--- config.mk ---
export PLATFORM = ihp-sg13g2
export DESIGN_NAME = uxa_ps2_busctl_mc
export DESIGN_NICKNAME = d
export VERILOG_FILES = /design/src/rtl/uxa_ps2_busctl_mc.sv
export SDC_FILE = /design/constraint.sdc
export NUM_CORES = 1
export LEC_CHECK = 0
export BUFFER_PORTS_ARGS = -buffer_cell sg13g2_buf_2
export CAP_MARGIN = 10
export CELL_PAD_IN_SITES_DETAIL_PLACEMENT = 0
export CELL_PAD_IN_SITES_GLOBAL_PLACEMENT = 1
export CORE_AREA = 20 20 83 86
export CTS_CLUSTER_DIAMETER = 100
export DETAILED_ROUTE_END_ITERATION = 12
export DIE_AREA = 0 0 103 106
export GPL_ROUTABILITY_DRIVEN = 1
export GPL_TIMING_DRIVEN = 0
export HOLD_SLACK_MARGIN = 0.05
export PLACE_DENSITY_LB_ADDON = 0.3
export SYNTH_ARGS = -nofsm -noshare
export SYNTH_HDL_FRONTEND = slang
export SYNTH_SLANG_ARGS = --single-unit
--- constraint.sdc ---
create_clock -name sys_clk_i -period 0.8 [get_ports sys_clk_i]
set_input_delay 0.08 -clock sys_clk_i [delete_from_list [all_inputs] [get_ports sys_clk_i]]
set_output_delay 0.08 -clock sys_clk_i [all_outputs]
set_load 0.02 [all_outputs]
--- src/rtl/uxa_ps2_busctl_mc.sv ---
// Wishbone decode into 2**CHAN_W PS/2 channels with open-drain enables and FIFO pop strobes;
// zero wait states (ack = stb); optional clock-inhibit auto-release timer via UXA_PS2_AUTORELEASE_EN.
module uxa_ps2_busctl_mc #(
  parameter int CHAN_W      = 1,
  parameter int HOLD_W      = 12,
  parameter int HOLD_CYCLES = 2500
) (
  input  logic                   sys_clk_i,
  input  logic                   sys_reset_i,
  input  logic [CHAN_W-1:0]      wb_adr_i,
  input  logic                   wb_we_i,
  input  logic                   wb_stb_i,
  input  logic                   wb_dat_8_i,
  input  logic                   wb_dat_9_i,
  output logic                   wb_ack_o,
  output logic [1:0]             wb_dat_o,
  output logic [2**CHAN_W-1:0]   rp_inc_o,
  output logic [2**CHAN_W-1:0]   c_oe_o,
  output logic [2**CHAN_W-1:0]   d_oe_o
);

  localparam int NCH = 2**CHAN_W;

  logic [NCH-1:0] c_oe_q, c_oe_d;
  logic [NCH-1:0] d_oe_q, d_oe_d;
  logic [NCH-1:0] rp_inc_q, rp_inc_d;
  logic [NCH-1:0] wr_hit;

`ifdef UXA_PS2_AUTORELEASE_EN
  localparam logic [HOLD_W-1:0] HOLD_LOAD = HOLD_W'(HOLD_CYCLES - 1);

  logic [HOLD_W-1:0] cnt_q [NCH];
  logic [HOLD_W-1:0] cnt_d [NCH];
  logic [NCH-1:0]    armed_q, armed_d;
`endif

  assign wb_ack_o = wb_stb_i;
  assign wb_dat_o = (wb_stb_i & ~wb_we_i) ? {d_oe_q[wb_adr_i], c_oe_q[wb_adr_i]} : 2'b00;
  assign rp_inc_o = rp_inc_q;
  assign c_oe_o   = c_oe_q;
  assign d_oe_o   = d_oe_q;

  always_comb begin
    wr_hit = '0;
    for (int k = 0; k < NCH; k++) begin
      wr_hit[k] = wb_stb_i & wb_we_i & (wb_adr_i == CHAN_W'(k));
    end
  end

  always_comb begin
    c_oe_d   = c_oe_q;
    d_oe_d   = d_oe_q;
    rp_inc_d = wr_hit;
`ifdef UXA_PS2_AUTORELEASE_EN
    cnt_d    = cnt_q;
    armed_d  = armed_q;
`endif
    for (int k = 0; k < NCH; k++) begin
`ifdef UXA_PS2_AUTORELEASE_EN
      if (armed_q[k]) begin
        if (cnt_q[k] != '0) begin
          cnt_d[k] = cnt_q[k] - HOLD_W'(1);
        end else begin
          c_oe_d[k]  = 1'b0;
          armed_d[k] = 1'b0;
        end
      end
`endif
      // A write in the expiry cycle overrides the release decided above.
      if (wr_hit[k]) begin
        c_oe_d[k] = ~wb_dat_8_i;
        d_oe_d[k] = ~wb_dat_9_i;
`ifdef UXA_PS2_AUTORELEASE_EN
        armed_d[k] = ~wb_dat_8_i;
        if (~wb_dat_8_i) begin
          cnt_d[k] = HOLD_LOAD;
        end
`endif
      end
    end
  end

  always_ff @(posedge sys_clk_i or negedge sys_reset_i) begin
    if (!sys_reset_i) begin
      c_oe_q   <= '0;
      d_oe_q   <= '0;
      rp_inc_q <= '0;
`ifdef UXA_PS2_AUTORELEASE_EN
      armed_q  <= '0;
      for (int k = 0; k < NCH; k++) begin
        cnt_q[k] <= '0;
      end
`endif
    end else begin
      c_oe_q   <= c_oe_d;
      d_oe_q   <= d_oe_d;
      rp_inc_q <= rp_inc_d;
`ifdef UXA_PS2_AUTORELEASE_EN
      armed_q  <= armed_d;
      for (int k = 0; k < NCH; k++) begin
        cnt_q[k] <= cnt_d[k];
      end
`endif
    end
  end

endmodule

After elaboration in Yosys (flattened, before gate mapping). Cells that the tools add are included.

$lt $le $gt $ge: 1. Mux-type cells: 5. Bitwise operators: 8.

Operator list (count): $and 1x1->1 (4); $mux 1 (4); $not 1->1 (4); $lt 1x2->1 const B (1); $mux 2 (1).

Register bits: 6. Output and inout port bits: 9. Word-level logic and storage cells: 19.

Longest topological paths before layout. Gate-level depths: netlist of run 1.

Depth in word-level cells: 3. Mapped depth: 2.

Worst setup path after synthesis of run 1. OpenSTA, ideal clock, no wires.

Path type: register to output. From: reg c_oe_q[0] (netlist: c_oe_o[0]). To: out wb_dat_o[0]. Data arrival time: 471 ps. Required time: 720 ps. Path slack: 249 ps. Stages on the path, launching flop included: 3. Buffers on the path: 0. Cells stage by stage: dfrbpq_1 -> nand2b_1 -> a21oi_1.

Longest elaborated chain between the ends: 3.

Ends and longest elaborated chain: start, declared (RTL line 24) `logic [NCH-1:0] c_oe_q, c_oe_d;`; start signal, assigned (RTL line 95) `c_oe_q <= c_oe_d;`; $mux 1 (not written as such) (2 in series) (RTL line 38) `assign wb_dat_o = (wb_stb_i & ~wb_we_i) ? {d_oe_q[wb_adr_i], c_oe_q[wb_adr_i]} : 2'b00;`; $mux 2 (RTL line 38); end, declared (RTL line 16) `output logic [1:0] wb_dat_o,`.

No other way between the ends. The select of a mux whose other input is x is not followed.

Final worst setup path of run 1. Ends and elaborated chain as after synthesis.

==> results by group, run 1 <==
CTS
  – Worst-path clk slew: 0.04 ns
  – # hold bufs at CTS: 0
  – Setup bufs post-CTS: 0
  – Inserted Clock Buffers: 3
  – Clk buf depth: 2
  – H-tree depth: 1
  – # resized after CTS: 0
  – Root Driver: buf_2
  – CTS tree: done
  – CTS Sinks: 6
  – Clk Latency, worst-skew pair: 0.14 ns

Run status
  – Status: finished clean

Place
  – Placer Congestion: 0.5629
  – I/O Buffers: 15

Global routing
  – Antenna violations before repair: 0
  – Global-route wire length before repair: 1663 um
  – Number of global-route vias before repair: 253
  – Total grt overflow: 0
  – Largest net degree at the start of global routing: 7
  – Overall routing resource usage: 1.589%

Timing
  – Endpoints failing setup: 0
  – Final hold vios: 0
  – Setup TNS: 0 ns
  – Period minus WS final: 0.6895 ns
  – WHS: 0.1543 ns
  – Max-slew headroom: 92.25%
  – Final period util: 86.19%
  – RSZ-0062 raised after global routing: no
  – Worst Tran Pin Value: 0.1942 ns
  – Clock Skew: 0 ns
  – Max Freq: 1.450 GHz
  – Max-fanout violation count: 0
  – Slew Viols, Final: 0

Worst setup path
  – Critical Path Fanout Max: 3
  – FF-to-FF Start: c_oe_o[1]
  – Worst setup SP type: flop
  – CP required: 0.72 ns
  – RR Endpoint: c_oe_o[1]
  – Element type at the critical path end: output pin
  – Reg2reg path depth: 1
  – Worst EP arrival: 0.61 ns
  – Worst reg2reg setup slack: 0.38 ns
  – WS Path Type: flop to output pin

Pwr
  – Total chip power: 0.0007360 W
  – Pwr Density: 1149 nW/um^2
  – Worst VDD drop: 1.132 mV
  – Pleak: 195.5 nW

Hold path
  – Worst hold path class: primary input to asynchronous set/reset pin

Finish
  – FF+latch area: 293.9 um^2
  – # nets final: 51
  – Fill cells: 288
  – Area of the multi-input gates: 154.2 um^2
  – Share of cells above drive strength 1: 42.86%
  – Antenna diodes: 0
  – Synth-to-layout area growth: 34.22%

Logic synthesis
  – Post-synth cell types: 9
  – Post-synth net total: 31
  – Top post-synthesis cells by area: dfrbpq_1 62%, mux2_1 15%, nand2b_1 5.7%, inv_1 4.6%, a21oi_1 3.8%
  – Syn avg cell area: 19.88 um^2
  – Dominant cell type by area after synthesis: dfrbpq_1
  – Post-Synthesis Cells: 24
  – Mapped Area: 477.2 um^2
  – Seq/Total Area, Yosys: 61.60%
  – Post-synthesis register bit count: 6
  – Synthesis Warnings: 1
  – Share of the synthesized area in the top cell type: 61.60%

Drt
  – Vias per Instance: 5.214
  – WL final: 1134 um
  – DRC: 0
  – Avg WL per Cell: 27.00 um
  – Routed Antenna Nets: 0
  – Drt first-iter violations: 9
  – Via count: 219
  – Pre-antenna DRT Iters: 2

Floorplan
  – Rows: 16
  – Die Y: 106 um
  – Die ar.: 10920 um^2
  – # IOs: 16
  – Initial Util: 12.64%
  – Core area: 3774 um^2
  – Die W: 103 um
  – Tap cell count: 0

Flow run
  – Max Cap Viol: 0
-- final cells by class --
type / count / share of cell area [%]
Inverter: 4 / 3.399
Multi-Input combinational cell: 13 / 24.08
Clock buffer: 3 / 4.249
Sequential cell: 6 / 45.89
Buffer: 1 / 1.133
Timing Repair Buffer: 15 / 21.25
-- worst max-delay path by stage --
stage / startpoint / end / slack (ns) / cells after the start
3_5_place_dp: wb_adr_i / d_oe_o[0] / 0.14 / 3
4_1_cts: c_oe_o[0] / wb_dat_o[0] / 0.10 / 3
3_3_place_gp: wb_adr_i / d_oe_o[0] / 0.14 / 3
6_report: c_oe_o[0] / wb_dat_o[0] / 0.11 / 3
2_1_floorplan: c_oe_o[0] / wb_dat_o[0] / 0.25 / 2
5_1_grt: d_oe_o[0] / wb_dat_o[1] / 0.03 / 3
-- metal layers --
metal / vias up / wire (um) / track usage (%) / part of all wire, %
Metal5: - / 0 / 0 / 0
Metal4: 0 / 0 / 0 / 0
Metal3: 0 / 809 / 3.917 / 71
Metal2: 102 / 324 / 2.115 / 29
Metal1: 117 / - / - / -
-- placed cells by master (no fill, tap or decap) --
cell type and n:
a21oi_1 2, buf_1 1, buf_2 18, dfrbpq_1 6
inv_1 4, mux2_1 4, nand2_1 2, nand2b_1 3
nand3_1 1, nand3b_1 1
-- kinds of logic (layout without fill, tap and decap cells) --
| group | after synthesis | in the layout | share of synthesized area, % |
|---|---|---|---|
| buf+inv | 5 | 23 | 6.084 |
| simple gates | 7 | 7 | 13.31 |
| flops | 6 | 6 | 61.60 |
| compound gates | 2 | 2 | 3.802 |
| mux | 4 | 4 | 15.21 |
-- per-stage QoR --
step	instances	util, %	worst slack (ns)	area (um^2)
2_1_floorplan	24	-	0.2495	477.2
3_3_place_gp	39	16.25	0.1378	613.3
3_5_place_dp	39	16.25	0.1445	613.3
4_1_cts	42	16.97	0.1006	640.5
5_1_grt	42	16.97	0.03341	640.5
6_report	42	16.97	0.1105	640.5
-- cell usage after synthesis (all sizes together) --
library cell / number
dfrbpq: 6
buf: 1
inv: 4
mux2: 4
nand3: 1
a21oi: 2
nand3b: 1
nand2: 2
nand2b: 3
-- power by group --
part / total (W) / internal [W] / switching (W)
Combinational: 0.000124 / 0.0000600 / 0.0000636
Sequential: 0.000472 / 0.000453 / 0.0000185
Clock: 0.000140 / 0.0000736 / 0.0000667
-- worst max-delay path, stage by stage (launching register included) --
cell,delay (ns)
dfrbpq_1,0.20
nand2b_1,0.06
a21oi_1,0.08
buf_2,0.12
-- flip-flops by register name, summed over array words and instances, names as in the netlist --
| signal | flops |
|---|---|
| c_oe_o | 2 |
| d_oe_o | 2 |
| rp_inc_o | 2 |
(Power assumes the default switching activity.)
==> run 2, diff against run 1 <==
Settings changed: ABC_AREA set to 1.
==> run 2 against run 1 <==
  * Final area rose by 6.5%
  * Setup slack got worse by 0.0072 ns
  * Clock power barely moved
  * Final cell count rose by 24%
  * Clock-buffer cell count did not move
==> results by group, run 2 <==
CTS
  – # resized after CTS: 0 (unchanged)
  – H-tree depth: 1 (unchanged)
  – Clk Latency, worst-skew pair: 0.15 ns (was 0.14 ns)
  – Setup bufs post-CTS: 0 (unchanged)
  – Root Driver: buf_2 (unchanged)
  – CTS Sinks: 6 (unchanged)
  – CTS tree: done (unchanged)
  – Inserted Clock Buffers: 3 (unchanged)
  – Clk buf depth: 2 (unchanged)
  – Worst-path clk slew: 0.04 ns (about the same)
  – # hold bufs at CTS: 0 (unchanged)

Timing
  – Max-slew headroom: 96.10% (was 92.25%)
  – Worst Tran Pin Value: 0.09775 ns (was 0.1942 ns)
  – Final hold vios: 0 (unchanged)
  – Setup TNS: 0 ns (unchanged)
  – Slew Viols, Final: 0 (unchanged)
  – Endpoints failing setup: 0 (unchanged)
  – Max-fanout violation count: 0 (unchanged)
  – Max Freq: 1.435 GHz (was 1.450 GHz)
  – RSZ-0062 raised after global routing: no (unchanged)
  – Final period util: 87.10% (was 86.19%)
  – Clock Skew: 0 ns (unchanged)
  – Period minus WS final: 0.6968 ns (was 0.6895 ns)

Floorplan
  – Initial Util: 13.75% (was 12.64%)
  – Rows: 16 (unchanged)
  – Die Y: 106 um (unchanged)
  – Die ar.: 10920 um^2 (unchanged)
  – Core area: 3774 um^2 (unchanged)
  – Tap cell count: 0 (unchanged)
  – Die W: 103 um (unchanged)
  – # IOs: 16 (unchanged)

Hold path
  – Hold Path End: c_oe_o[1]
  – Hold Path Origin: wb_dat_8_i
  – Worst hold path class: primary input to flop (was primary input to asynchronous set/reset pin)
  – Worst Hold Depth: 4

Pwr
  – Pwr Density: 1053 nW/um^2 (was 1149 nW/um^2)
  – Psw: 0.0001493 W (was 0.0001489 W)
  – Clock Power Share: 19.8% (was 19.1%)
  – Worst VDD drop: 4.226 mV (was 1.132 mV)
  – Part of the power in registers: 64.4% (was 64.1%)
  – Power Internal: 0.0005687 W (was 0.0005869 W)
  – Combinational share of power: 15.8% (was 16.8%)
  – Pleak: 191.6 nW (was 195.5 nW)
  – Net Sw Frac: 20.79% (was 20.23%)

Logic synthesis
  – Most frequent cells after synthesis: 16 x nand2_1, 6 x dfrbpq_1, 2 x a21oi_1, 2 x inv_1, 2 x nand3_1 (was 6 x dfrbpq_1, 4 x inv_1, 4 x mux2_1)
  – Syn avg cell area: 15.26 um^2 (was 19.88 um^2)
  – Post-synth cell types: 11 (was 9)
  – Top post-synthesis cells by area: dfrbpq_1 57%, nand2_1 22%, a21oi_1 3.5%, nand3_1 3.5%, nor2b_2 2.4% (was dfrbpq_1 62%, mux2_1 15%, nand2b_1 5.7%, inv_1 4.6%, a21oi_1 3.8%)
  – Post-synth net total: 41 (was 31)
  – Dominant cell type by area after synthesis: dfrbpq_1 (unchanged)
  – Seq/Total Area, Yosys: 56.64% (was 61.60%)
  – Top FF cell, synth: dfrbpq_1 (unchanged)
  – Synthesis Warnings: 1 (unchanged)
  – Share of the synthesized area in the top cell type: 56.64% (was 61.60%)
  – Most common cell in the synthesized netlist: nand2_1 (was dfrbpq_1)
  – Mapped Area: 518.9 um^2 (was 477.2 um^2)
  – Post-Synthesis Cells: 34 (was 24)
  – Post-synthesis register bit count: 6 (unchanged)

Drt
  – Vias per Instance: 5.385 (was 5.214)
  – WL final: 1286 um (was 1134 um)
  – Via count: 280 (was 219)
  – Drt first-iter violations: 10 (was 9)
  – Routed Antenna Nets: 0 (unchanged)
  – DRC: 0 (unchanged)
  – Avg WL per Cell: 24.73 um (was 27.00 um)
  – Pre-antenna DRT Iters: 2 (unchanged)

Worst setup path
  – CP top delay family: flip-flops (unchanged)
  – Crit-path cells: nand2_1 > a21oi_1 > buf_2 (was nand2b_1 > a21oi_1 > buf_2)
  – Crit path buffers/inverters: 1 (unchanged)
  – Crit path max-delay cell type: dfrbpq_1 (unchanged)
  – FF-to-FF Start: c_oe_o[1] (unchanged)
  – CP required: 0.72 ns (about the same)
  – WS Path Type: flop to output pin (unchanged)
  – Worst reg2reg setup slack: 0.38 ns (about the same)
  – Critical Path Fanout Max: 3 (unchanged)
  – Slowest stage delay, CP: 0.20 ns (about the same)
  – Worst setup SP type: flop (unchanged)
  – Worst EP arrival: 0.62 ns (was 0.61 ns)
  – Reg2reg path depth: 2 (was 1)
  – Element type at the critical path end: output pin (unchanged)
  – RR Endpoint: c_oe_o[1] (unchanged)

Global routing
  – Number of global-route vias before repair: 310 (was 253)
  – Total grt overflow: 0 (unchanged)
  – Global-route wire length before repair: 2001 um (was 1663 um)
  – Antenna violations before repair: 0 (unchanged)
  – Overall routing resource usage: 1.878% (was 1.589%)
  – Largest net degree at the start of global routing: 7 (unchanged)

Place
  – I/O Buffers: 15 (unchanged)
  – DP Wirelength: 1079 um
  – Placer Congestion: 0.4946 (was 0.5629)
  – Dpl cells: 49 (was 39)

Finish
  – Most common cell after layout, fill and taps aside: buf_2 (unchanged)
  – Share of cells above drive strength 1: 42.31% (was 42.86%)
  – # nets final: 61 (was 51)
  – Most frequent cells in the layout: 18 x buf_2, 16 x nand2_1, 6 x dfrbpq_1 (was 18 x buf_2, 6 x dfrbpq_1, 4 x inv_1, 4 x mux2_1, 3 x nand2b_1)
  – Antenna diodes: 0 (unchanged)
  – Final core utilization: 18.08% (was 16.97%)
  – Non-Filler Instances: 52 (was 42)
  – Synth-to-layout area growth: 31.47% (was 34.22%)

Flow run
  – Max Cap Viol: 0 (unchanged)

Run status
  – Status: finished clean (unchanged)
==> run 2: cell count changes after synthesis, sizes merged <==
cell / delta
inv: -1
mux2: -4
nand2: +15
nand2b: -2
nand3: +1
nand3b: -1
nor2: +1
nor2b: +1
==> run 2: cells by family after synthesis <==
| family | synth area share (%) |
|---|---|
| AOI/OAI and AO/OA | 3.497 |
| buffers and inverters | 5.594 |
| DFF | 56.64 |
| and+or+nand+nor | 34.27 |
==> run 2: worst max path at each step <==
stage	start	end	slack, ns	cells past startpoint
floorplan	d_oe_o[1]	wb_dat_o[1]	0.25	2
global placement	wb_adr_i	d_oe_o[0]	0.25	5
detailed placement	wb_adr_i	d_oe_o[0]	0.26	5
CTS	d_oe_o[1]	wb_dat_o[1]	0.09	3
global route	c_oe_o[1]	wb_dat_o[0]	0.04	3
finish	c_oe_o[1]	wb_dat_o[0]	0.10	3
==> run 2: final cells by class <==
type | instances | area, um^2
fillers | 294 | 3092
flip-flops and latches | 6 | 293.9
multi-input cells | 24 | 196.0
repair buffers | 15 | 136.1
plain buffers | 1 | 7.258
inverters | 3 | 21.77
clock buffers | 3 | 27.22
==> run 2: power by group through the flow <==
stage	combinational (W)	sequential [W]	clock (W)
CTS	0.000119	0.000464	0.000146
global route	0.000128	0.000466	0.000156
detailed placement	0.000118	0.000468	0
global placement	0.000119	0.000468	0
floorplan	0.0000376	0.000485	0
finish	0.000114	0.000462	0.000142
==> run 2: metal layers <==
layer / global-route usage [%] / wire length [um] / vias to the layer above
Metal5: 0 / 0 / -
Metal4: 0 / 1 / 0
Metal3: 3.654 / 788 / 2
Metal2: 3.862 / 497 / 134
Metal1: - / - / 144
==> run 2: per-stage QoR <==
step | hold WS, ns | total power [W] | area [um^2] | setup slack (ns)
6_report | 0.1269 | 0.0007182 | 682.2 | 0.1032
5_1_grt | 0.1345 | 0.0007503 | 682.2 | 0.04450
4_1_cts | 0.1268 | 0.0007295 | 682.2 | 0.09435
3_5_place_dp | 0.2847 | 0.0005868 | 655.0 | 0.2634
3_3_place_gp | 0.2831 | 0.0005870 | 655.0 | 0.2520
2_1_floorplan | 0.1750 | 0.0005224 | 518.9 | 0.2514
==> run 2: tightest hold or removal path, cell delays in order <==
cell and delay (ns):
buf_2 0.05, inv_1 0.04, nand2_1 0.04, nand2_1 0.04
==> run 3, diff against run 2 <==
Settings changed: MAX_ROUTING_LAYER set to Metal4.
==> run 3 against run 2 <==
  * Core utilization is the same
  * Maximum frequency is essentially flat
  * Setup slack is essentially flat
  * Sequential power is essentially flat
  * Non-clock buffer count is the same
  * Final cell count is the same
  * Clock-buffer cell count is the same
  * Global-route usage grew 0.76 points
  * Critical path type unchanged
  * Clock skew is the same
==> results by group, run 3 (synthesis gave the netlist of run 2 again) <==
Floorplan
  – Die ar.: 10920 um^2 (unchanged)
  – Core area: 3774 um^2 (unchanged)
  – Die Y: 106 um (unchanged)
  – Tap cell count: 0 (unchanged)
  – Rows: 16 (unchanged)
  – Initial Util: 13.75% (unchanged)
  – Die W: 103 um (unchanged)
  – # IOs: 16 (unchanged)

Drt
  – Avg WL per Cell: 24.75 um (was 24.73 um)
  – Wl on Metal2: 498 um (was 497 um)
  – DRC: 0 (unchanged)
  – WL final: 1287 um (was 1286 um)
  – Vias per Instance: 5.308 (was 5.385)
  – Metal4 WL post-DR: 0 um (was 1 um)
  – Drt first-iter violations: 11 (was 10)
  – Via count: 276 (was 280)
  – Routed Antenna Nets: 0 (unchanged)
  – Routed wire length on Metal3: 789 um (was 788 um)
  – Pre-antenna DRT Iters: 2 (unchanged)

Finish
  – Area of the multi-input gates: 196.0 um^2 (unchanged)
  – Most common cell after layout, fill and taps aside: buf_2 (unchanged)
  – # nets final: 61 (unchanged)
  – Most frequent cells in the layout: 18 x buf_2, 16 x nand2_1, 6 x dfrbpq_1 (unchanged)
  – Share of cells above drive strength 1: 42.31% (unchanged)
  – Antenna diodes: 0 (unchanged)
  – Synth-to-layout area growth: 31.47% (unchanged)
  – Fill cells: 294 (unchanged)
  – FF+latch area: 293.9 um^2 (unchanged)

Timing
  – Period minus WS final: 0.6964 ns (was 0.6968 ns)
  – Final hold vios: 0 (unchanged)
  – Max Freq: 1.436 GHz (was 1.435 GHz)
  – Setup TNS: 0 ns (unchanged)
  – Worst Tran Pin Value: 0.09772 ns (was 0.09775 ns)
  – Max-fanout violation count: 0 (unchanged)
  – Final worst slack: 0.1036 ns (was 0.1032 ns)
  – Clock Skew: 0 ns (unchanged)
  – Max-slew headroom: 96.10% (about the same)
  – Endpoints failing setup: 0 (unchanged)
  – RSZ-0062 raised after global routing: no (unchanged)
  – Final period util: 87.05% (was 87.10%)
  – Slew Viols, Final: 0 (unchanged)

Hold path
  – Hold Path Origin: wb_dat_8_i (unchanged)
  – Worst hold path class: primary input to flop (unchanged)
  – Worst Hold Depth: 4 (unchanged)
  – Hold Path End: c_oe_o[1] (unchanged)

Place
  – I/O Buffers: 15 (unchanged)
  – Placer Congestion: 0.6112 (was 0.4946)
  – Place WS: 0.2634 ns (unchanged)
  – DP Wirelength: 1079 um (unchanged)

CTS
  – Root Driver: buf_2 (unchanged)
  – Inserted Clock Buffers: 3 (unchanged)
  – CTS tree: done (unchanged)
  – Worst-path clk slew: 0.04 ns (about the same)
  – Clk buf depth: 2 (unchanged)
  – Setup bufs post-CTS: 0 (unchanged)
  – # hold bufs at CTS: 0 (unchanged)
  – Clk Latency, worst-skew pair: 0.15 ns (about the same)
  – # resized after CTS: 0 (unchanged)
  – H-tree depth: 1 (unchanged)
  – CTS Sinks: 6 (unchanged)

Worst setup path
  – Element type at the critical path end: output pin (unchanged)
  – Worst reg2reg setup slack: 0.38 ns (about the same)
  – Worst EP arrival: 0.62 ns (about the same)
  – Critical Path Fanout Max: 3 (unchanged)
  – RR Endpoint: c_oe_o[1] (unchanged)
  – WS Path Type: flop to output pin (unchanged)
  – FF-to-FF Start: c_oe_o[1] (unchanged)
  – CP required: 0.72 ns (about the same)
  – Reg2reg path depth: 2 (unchanged)
  – Worst setup SP type: flop (unchanged)

Global routing
  – Number of global-route vias before repair: 311 (was 310)
  – Total grt overflow: 0 (unchanged)
  – Largest net degree at the start of global routing: 7 (unchanged)
  – Overall routing resource usage: 2.639% (was 1.878%)
  – Global-route wire length before repair: 2008 um (was 2001 um)
  – Antenna violations before repair: 0 (unchanged)

Pwr
  – Pleak: 191.6 nW (unchanged)
  – Worst VDD drop: 4.229 mV (was 4.226 mV)
  – Pwr Density: 1053 nW/um^2 (about the same)

Run status
  – Status: finished clean (unchanged)

Flow run
  – Max Cap Viol: 0 (unchanged)
==> run 3: layer usage <==
metal | GRT usage (%) | up-vias | share of wire (%)
Metal1 | - | 144 | -
Metal2 | 3.862 | 132 | 39
Metal3 | 3.654 | 0 | 61
Metal4 | 0 | 0 | 0
Metal5 | - | - | 0
==> run 3: stage by stage <==
stage,cell area [um^2],hold slack (ns),utilization [%],cells,total power (W)
2_1_floorplan,518.9,0.1750,-,34,0.0005224
3_3_place_gp,655.0,0.2831,17.36,49,0.0005870
3_5_place_dp,655.0,0.2847,17.36,49,0.0005868
4_1_cts,682.2,0.1268,18.08,52,0.0007295
5_1_grt,682.2,0.1345,18.08,52,0.0007503
6_report,682.2,0.1272,18.08,52,0.0007184
==> run 3: worst max path at each step <==
stage,from,endpoint,slack [ns]
after CTS,d_oe_o[1],wb_dat_o[1],0.09
final,c_oe_o[1],wb_dat_o[0],0.10
after detailed placement,wb_adr_i,d_oe_o[0],0.26
after global placement,wb_adr_i,d_oe_o[0],0.25
after floorplan,d_oe_o[1],wb_dat_o[1],0.25
after global routing,c_oe_o[1],wb_dat_o[0],0.04
==> run 3: layout make-up <==
type,count,share of cell area [%]
Clock buffer,3,3.989
Sequential cell,6,43.09
Multi-Input combinational cell,24,28.72
Buffer,1,1.064
Inverter,3,3.191
Timing Repair Buffer,15,19.95
==> run 3: where the power goes <==
part           total, W  switching (W)  internal (W)
combinational  0.000114      0.0000664     0.0000472
sequential     0.000462      0.0000146      0.000448
clock          0.000142      0.0000685     0.0000736
==> run 3: worst max-delay path, cell delays in order (launching register included) <==
cell and delay (ns):
dfrbpq_1 0.20, nand2_1 0.06, a21oi_1 0.09, buf_2 0.11
